$ cat src/rtl/mcs4_timing_pkg.sv
// Shared definitions for the MCS-4 instruction-cycle timing generator:
// subcycle encoding, default subcycle length, refresh row width and
// small helpers for walking and decoding the subcycle sequence.
package mcs4_timing_pkg;

  localparam int unsigned SUBCYCLE_TICKS_DEFAULT = 32'd8;
  localparam int unsigned RFSH_W                 = 32'd3;

  typedef enum logic [2:0] {
    SC_A1 = 3'd0,
    SC_A2 = 3'd1,
    SC_A3 = 3'd2,
    SC_M1 = 3'd3,
    SC_M2 = 3'd4,
    SC_X1 = 3'd5,
    SC_X2 = 3'd6,
    SC_X3 = 3'd7
  } subcycle_e;

  // Successor in the A1..X3 ring; X3 returns to A1.
  function automatic subcycle_e subcycle_next(input subcycle_e sc);
    subcycle_e nxt;
    case (sc)
      SC_A1:   nxt = SC_A2;
      SC_A2:   nxt = SC_A3;
      SC_A3:   nxt = SC_M1;
      SC_M1:   nxt = SC_M2;
      SC_M2:   nxt = SC_X1;
      SC_X1:   nxt = SC_X2;
      SC_X2:   nxt = SC_X3;
      SC_X3:   nxt = SC_A1;
      default: nxt = SC_A1;
    endcase
    return nxt;
  endfunction

  // One-hot level vector, bit 0 = A1 ... bit 7 = X3.
  function automatic logic [7:0] subcycle_onehot(input subcycle_e sc);
    logic [7:0] lv;
    case (sc)
      SC_A1:   lv = 8'h01;
      SC_A2:   lv = 8'h02;
      SC_A3:   lv = 8'h04;
      SC_M1:   lv = 8'h08;
      SC_M2:   lv = 8'h10;
      SC_X1:   lv = 8'h20;
      SC_X2:   lv = 8'h40;
      SC_X3:   lv = 8'h80;
      default: lv = 8'h00;
    endcase
    return lv;
  endfunction

endpackage

$ cat src/rtl/mcs4_timing_gen_phase_ctr.sv
// Tick and subcycle counter for the MCS-4 timing generator.
// Exposes the next-state subcycle/run flag so the parent can register
// its level decode on the same edge, plus registered tick-0, mid-tick
// and end-of-cycle strobes aligned with the counter state.
import mcs4_timing_pkg::*;

module mcs4_phase_ctr #(
  parameter int unsigned SUBCYCLE_TICKS = SUBCYCLE_TICKS_DEFAULT
) (
  input  logic      sysclk,
  input  logic      poc_n,
  output logic      run_next,
  output subcycle_e sub_next,
  output logic      tick0_stb,
  output logic      mid_stb,
  output logic      wrap_stb
);

  localparam int unsigned TICK_W = $clog2(SUBCYCLE_TICKS);
  localparam logic [TICK_W-1:0] TICK_LAST = TICK_W'(SUBCYCLE_TICKS - 32'd1);
  localparam logic [TICK_W-1:0] TICK_MID  = TICK_W'(SUBCYCLE_TICKS / 32'd2);
  localparam logic [TICK_W-1:0] TICK_ONE  = {{(TICK_W-1){1'b0}}, 1'b1};

  logic [TICK_W-1:0] tick_r;
  logic [TICK_W-1:0] tick_next_s;
  subcycle_e         sub_r;
  subcycle_e         sub_next_s;
  logic              started_r;
  logic              started_next_s;
  logic              tick0_r;
  logic              mid_r;
  logic              wrap_r;

  // Next tick/subcycle: reset clears, first run edge lands on A1 tick 0.
  always_comb begin
    tick_next_s    = '0;
    sub_next_s     = SC_A1;
    started_next_s = 1'b0;
    if (!poc_n) begin
      tick_next_s    = '0;
      sub_next_s     = SC_A1;
      started_next_s = 1'b0;
    end else if (!started_r) begin
      tick_next_s    = '0;
      sub_next_s     = SC_A1;
      started_next_s = 1'b1;
    end else if (tick_r == TICK_LAST) begin
      tick_next_s    = '0;
      sub_next_s     = subcycle_next(sub_r);
      started_next_s = 1'b1;
    end else begin
      tick_next_s    = tick_r + TICK_ONE;
      sub_next_s     = sub_r;
      started_next_s = 1'b1;
    end
  end

  // Counter state and strobes, all registered from the next state.
  always_ff @(posedge sysclk) begin
    if (!poc_n) begin
      tick_r    <= '0;
      sub_r     <= SC_A1;
      started_r <= 1'b0;
      tick0_r   <= 1'b0;
      mid_r     <= 1'b0;
      wrap_r    <= 1'b0;
    end else begin
      tick_r    <= tick_next_s;
      sub_r     <= sub_next_s;
      started_r <= started_next_s;
      tick0_r   <= started_next_s & (tick_next_s == '0);
      mid_r     <= started_next_s & (tick_next_s == TICK_MID);
      wrap_r    <= started_next_s & (tick_next_s == TICK_LAST) & (sub_next_s == SC_X3);
    end
  end

  assign run_next  = started_next_s;
  assign sub_next  = sub_next_s;
  assign tick0_stb = tick0_r;
  assign mid_stb   = mid_r;
  assign wrap_stb  = wrap_r;

endmodule

$ cat src/rtl/mcs4_timing_gen.sv
// MCS-4 instruction-cycle timing generator: phase enables, subcycle
// levels A1..X3, sync, data-in gate, power-on clear and the scratchpad
// refresh row. Every output comes straight from a flop.
import mcs4_timing_pkg::*;

module mcs4_timing_gen #(
  parameter int unsigned SUBCYCLE_TICKS = SUBCYCLE_TICKS_DEFAULT,
  parameter int unsigned POC_CYCLES     = 32'd1
) (
  input  logic              sysclk,
  input  logic              poc_n,
  output logic              clk1,
  output logic              clk2,
  output logic              a12,
  output logic              a22,
  output logic              a32,
  output logic              m12,
  output logic              m22,
  output logic              x12,
  output logic              x22,
  output logic              x32,
  output logic              sync,
  output logic              gate,
  output logic              poc,
  output logic [RFSH_W-1:0] reg_rfsh
);

  localparam int unsigned PC_W = $clog2(POC_CYCLES + 32'd1);
  localparam logic [PC_W-1:0]   POC_LAST = PC_W'(POC_CYCLES - 32'd1);
  localparam logic [PC_W-1:0]   POC_SAT  = PC_W'(POC_CYCLES);
  localparam logic [PC_W-1:0]   PC_ONE   = PC_W'(32'd1);
  localparam logic [RFSH_W-1:0] RFSH_ONE = {{(RFSH_W-1){1'b0}}, 1'b1};

  logic            run_next_s;
  subcycle_e       sub_next_s;
  logic            tick0_s;
  logic            mid_s;
  logic            wrap_s;
  logic [7:0]      levels_r;
  logic [RFSH_W-1:0] rfsh_r;
  logic            poc_r;
  logic [PC_W-1:0] poc_cnt_r;

  mcs4_phase_ctr #(
    .SUBCYCLE_TICKS(SUBCYCLE_TICKS)
  ) u_phase_ctr (
    .sysclk   (sysclk),
    .poc_n    (poc_n),
    .run_next (run_next_s),
    .sub_next (sub_next_s),
    .tick0_stb(tick0_s),
    .mid_stb  (mid_s),
    .wrap_stb (wrap_s)
  );

  // Subcycle levels: one-hot of the subcycle being entered, zero when idle.
  always_ff @(posedge sysclk) begin
    if (!poc_n) begin
      levels_r <= 8'h00;
    end else if (run_next_s) begin
      levels_r <= subcycle_onehot(sub_next_s);
    end else begin
      levels_r <= 8'h00;
    end
  end

  // Refresh row and power-on clear both step on the edge leaving X3.
  always_ff @(posedge sysclk) begin
    if (!poc_n) begin
      rfsh_r    <= '0;
      poc_r     <= 1'b1;
      poc_cnt_r <= '0;
    end else if (wrap_s) begin
      rfsh_r <= rfsh_r + RFSH_ONE;
      if (poc_cnt_r == POC_LAST) begin
        poc_r     <= 1'b0;
        poc_cnt_r <= POC_SAT;
      end else if (poc_cnt_r < POC_SAT) begin
        poc_cnt_r <= poc_cnt_r + PC_ONE;
      end else begin
        poc_cnt_r <= poc_cnt_r;
      end
    end else begin
      rfsh_r    <= rfsh_r;
      poc_cnt_r <= poc_cnt_r;
    end
  end

  assign clk1     = tick0_s;
  assign gate     = tick0_s;
  assign clk2     = mid_s;
  assign a12      = levels_r[0];
  assign a22      = levels_r[1];
  assign a32      = levels_r[2];
  assign m12      = levels_r[3];
  assign m22      = levels_r[4];
  assign x12      = levels_r[5];
  assign x22      = levels_r[6];
  assign x32      = levels_r[7];
  assign sync     = levels_r[7];
  assign poc      = poc_r;
  assign reg_rfsh = rfsh_r;

endmodule

$ cat config.mk
export PLATFORM = asap7
export DESIGN_NAME = mcs4_timing_gen
export DESIGN_NICKNAME = d
export VERILOG_FILES = /design/src/rtl/mcs4_timing_pkg.sv /design/src/rtl/mcs4_timing_gen_phase_ctr.sv /design/src/rtl/mcs4_timing_gen.sv
export SDC_FILE = /design/constraint.sdc
export NUM_CORES = 1
export LEC_CHECK = 0
export BUFFER_PORTS_ARGS = -buffer_cell BUFx2_ASAP7_75t_R
export CORE_MARGIN = 1
export CORE_UTILIZATION = 59
export CORNER = TC
export DETAILED_ROUTE_END_ITERATION = 10
export PLACE_DENSITY = 0.82
export SLEW_MARGIN = 0
export SYNTH_ARGS = -nofsm -noshare
export SYNTH_HDL_FRONTEND = slang
export SYNTH_SLANG_ARGS = --single-unit
export TNS_END_PERCENT = 50
$ cat constraint.sdc
# times in ps, capacitances in fF
create_clock -name sysclk -period 550 [get_ports sysclk]
set_clock_uncertainty 10 [all_clocks]
set_input_delay 27.5 -clock sysclk [delete_from_list [all_inputs] [get_ports sysclk]]
set_output_delay 27.5 -clock sysclk [all_outputs]
set_load 5 [all_outputs]
==> flow_summary.json <==
{
  "status": "finished clean",
  "arrival_ps": 304,
  "synth_top_area_cell": "DFFHQNx1",
  "synth_warnings": 1,
  "rsz0062_at_grt": "false",
  "drv_slew": 0,
  "cp-end-kind": "register",
  "ir_worst_vdd_mv": 2.43,
  "ff2ff_path_depth": 4,
  "p_sw_mw": 0.0182,
  "dieArea_um2": 50.3,
  "drc": 0,
  "p_per_area_mw_per_mm2": 4900,
  "ys_seq_area_share_pct": 49.5,
  "postRouteAntennaNets": 0,
  "cp_max_fo": 9,
  "cpPeakStageDelay_ps": 99,
  "p_sw_share_pct": 21.6,
  "hpwl_um": 143,
  "cts_tree": "built",
  "num_io_pins": 18,
  "nets": 125,
  "final_cell_count_no_fill": 158,
  "synth-seq-cells": 26,
  "worstPathRequired_ps": 581,
  "areaGrowthSynthToFinish_pct": 12.4,
  "whs_path_depth": 3,
  "slew_headroom_pct": 69.3,
  "maxCapViolCount": 0,
  "grt_max_degree": 15,
  "leakage_nw": 15.7,
  "min_from": "poc_n",
  "cpMaxStageDelayCell": "DFFHQNx1",
  "cp_cell_sequence": "NOR3x2 -> AO21x1 -> NOR2x2 -> AND4x2",
  "fin_crit_sh_pct": 49.7,
  "cts_setup_buffers": 0,
  "track_usage_pct": 5.07,
  "synth.distinct_cells": 22,
  "holdPathEnd": "poc",
  "synthFlopType": "DFFHQNx1",
  "drive_gt1_share_pct": 43.4,
  "fillers": 123,
  "synth_area_per_cell_um2": 0.143,
  "ys_top_cells_by_count": "26 x DFFHQNx1, 20 x INVx1, 13 x AND2x2",
  "ys_async_sr_fraction_pct": 0,
  "dp.cells": 152,
  "hp-class": "input pin to register",
  "firstDrtPassIters": 2,
  "worstMarginPinSlew_ps": 98.3,
  "cts_resized": 0,
  "portBuffers": 17,
  "final_cell_area_um2": 17.2,
  "placed_cell_area_um2": 16.7,
  "criticalPathCategory": "register to register",
  "cts_inserted_buffers": 3,
  "clock_path_buffers": 2,
  "comb_power_share_pct": 4.1,
  "clk_pin_slew_ps": 40,
  "grt_pass1_vias": 760,
  "wl_per_cell_um": 1.14,
  "p_seq_share_pct": 67.1,
  "synth_top_area_share_pct": 49.5,
  "syn_inst": 107,
  "hold_slack_ps": 1.76,
  "vias": 815,
  "fin_crit_ps": 273,
  "n_antenna_cell": 0,
  "ctsHtreeMaxLevel": 1,
  "regToRegSetupSlack_ps": 277,
  "cts_sinks": 26,
  "fmax_mhz": 3660,
  "r2r_start": "u_phase_ctr.tick_r[0]",
  "clk_latency_ps": 49,
  "grt_pass1_wl_um": 320,
  "worstSetupStartpointType": "register",
  "initial_core_util_pct": 62.7,
  "overflow": 0,
  "cts-root-buf": "BUFx2",
  "drt-total-wl_um": 180,
  "pwr-share-clk_pct": 28.8,
  "r2r-end": "u_phase_ctr.wrap_stb",
  "row_count": 18,
  "setup_viol": 0,
  "synth.area.top_cells": "DFFHQNx1 50%, AND2x2 7.4%, INVx1 5.7%, OA31x2 4.3%, BUFx6f 3.8%",
  "synth_most_common_cell": "DFFHQNx1",
  "place_congestion": 0.460,
  "hold_viol": 0,
  "finalSetupTns_ps": 0,
  "syn_nets": 109,
  "chipWidth_um": 7.09,
  "viasPerCell": 5.16,
  "power.internal_mw": 0.0661,
  "core_um2": 24.4,
  "die_height_um": 7.09,
  "drt_iter0_markers": 13,
  "syn-cell-area_um2": 15.3
}
final cells by class:
cell class	instances	area, µm²	share of cell area, %
inverter	20	0.875	5.08
timing repair buffer	19	1.39	8.05
sequential	26	7.58	44.1
tap	36	1.05	6.10
multi-input combinational	53	5.98	34.7
clock buffer	4	0.335	1.95
metal layers:
metal | GRT usage, % | wire length (µm)
M6 | 0 | 0
M5 | 2.56 | 8
M2 | 11.1 | 77
M7 | 0 | 0
M3 | 9.50 | 82
M4 | 1.84 | 13
kinds of logic (layout without fill, tap and decap cells):
family | after synthesis | after routing | share of synthesized area (%)
AO/OA/AOI/OAI | 15 | 15 | 12.1
flip-flops | 26 | 26 | 49.5
XOR/XNOR | 4 | 4 | 4.29
buffers and inverters | 28 | 43 | 11.4
AND/OR/NAND/NOR | 34 | 34 | 22.7
worst max-delay path by stage:
stage | start | end | slack, ps
floorplan | u_phase_ctr.tick_r[1] | u_phase_ctr.wrap_stb | 329
global placement | u_phase_ctr.tick_r[0] | u_phase_ctr.wrap_stb | 282
detailed placement | u_phase_ctr.tick_r[0] | u_phase_ctr.wrap_stb | 277
CTS | u_phase_ctr.tick_r[0] | u_phase_ctr.wrap_stb | 277
global route | u_phase_ctr.tick_r[0] | u_phase_ctr.wrap_stb | 268
finish | u_phase_ctr.tick_r[0] | u_phase_ctr.wrap_stb | 277
power by group through the flow:
stage	combinational (mW)	sequential, mW	clock [mW]
6_report	0.00346	0.0567	0.0243
5_1_grt	0.00361	0.0567	0.0265
4_1_cts	0.00349	0.0566	0.0248
3_5_place_dp	0.00325	0.0592	0
3_3_place_gp	0.00327	0.0592	0
2_1_floorplan	0.00402	0.0585	0
worst max-delay path: cells and delay by family (launching register included):
family          cells  cell delay [ps]
compound gates      1               54
simple gates        3              100
flops               1               99
cells in the final DEF (no fill, tap or decap), types with 3 or more instances in the layout:
master and count:
AND3x1 6, OR3x1 3, OA31x2 3, BUFx2 22, INVx1 20, DFFHQNx1 26
AO21x1 4, OA21x2 5, AND2x2 13, NOR2x1 4
what timing repair did:
action / in CTS / in global routing
endpoints found under the hold margin: 10 / 0
setup endpoints to repair: 0 / 0
hold buffers: 2 / 0
per-stage QoR:
step	total power [mW]	setup WS (ps)	util (%)
after detailed placement	0.0625	277	68.5
final	0.0844	277	70.5
after floorplan	0.0625	329	-
after global placement	0.0625	282	68.5
after global routing	0.0869	268	70.5
after CTS	0.0849	277	70.5
Power figures use the tool's default switching activity.
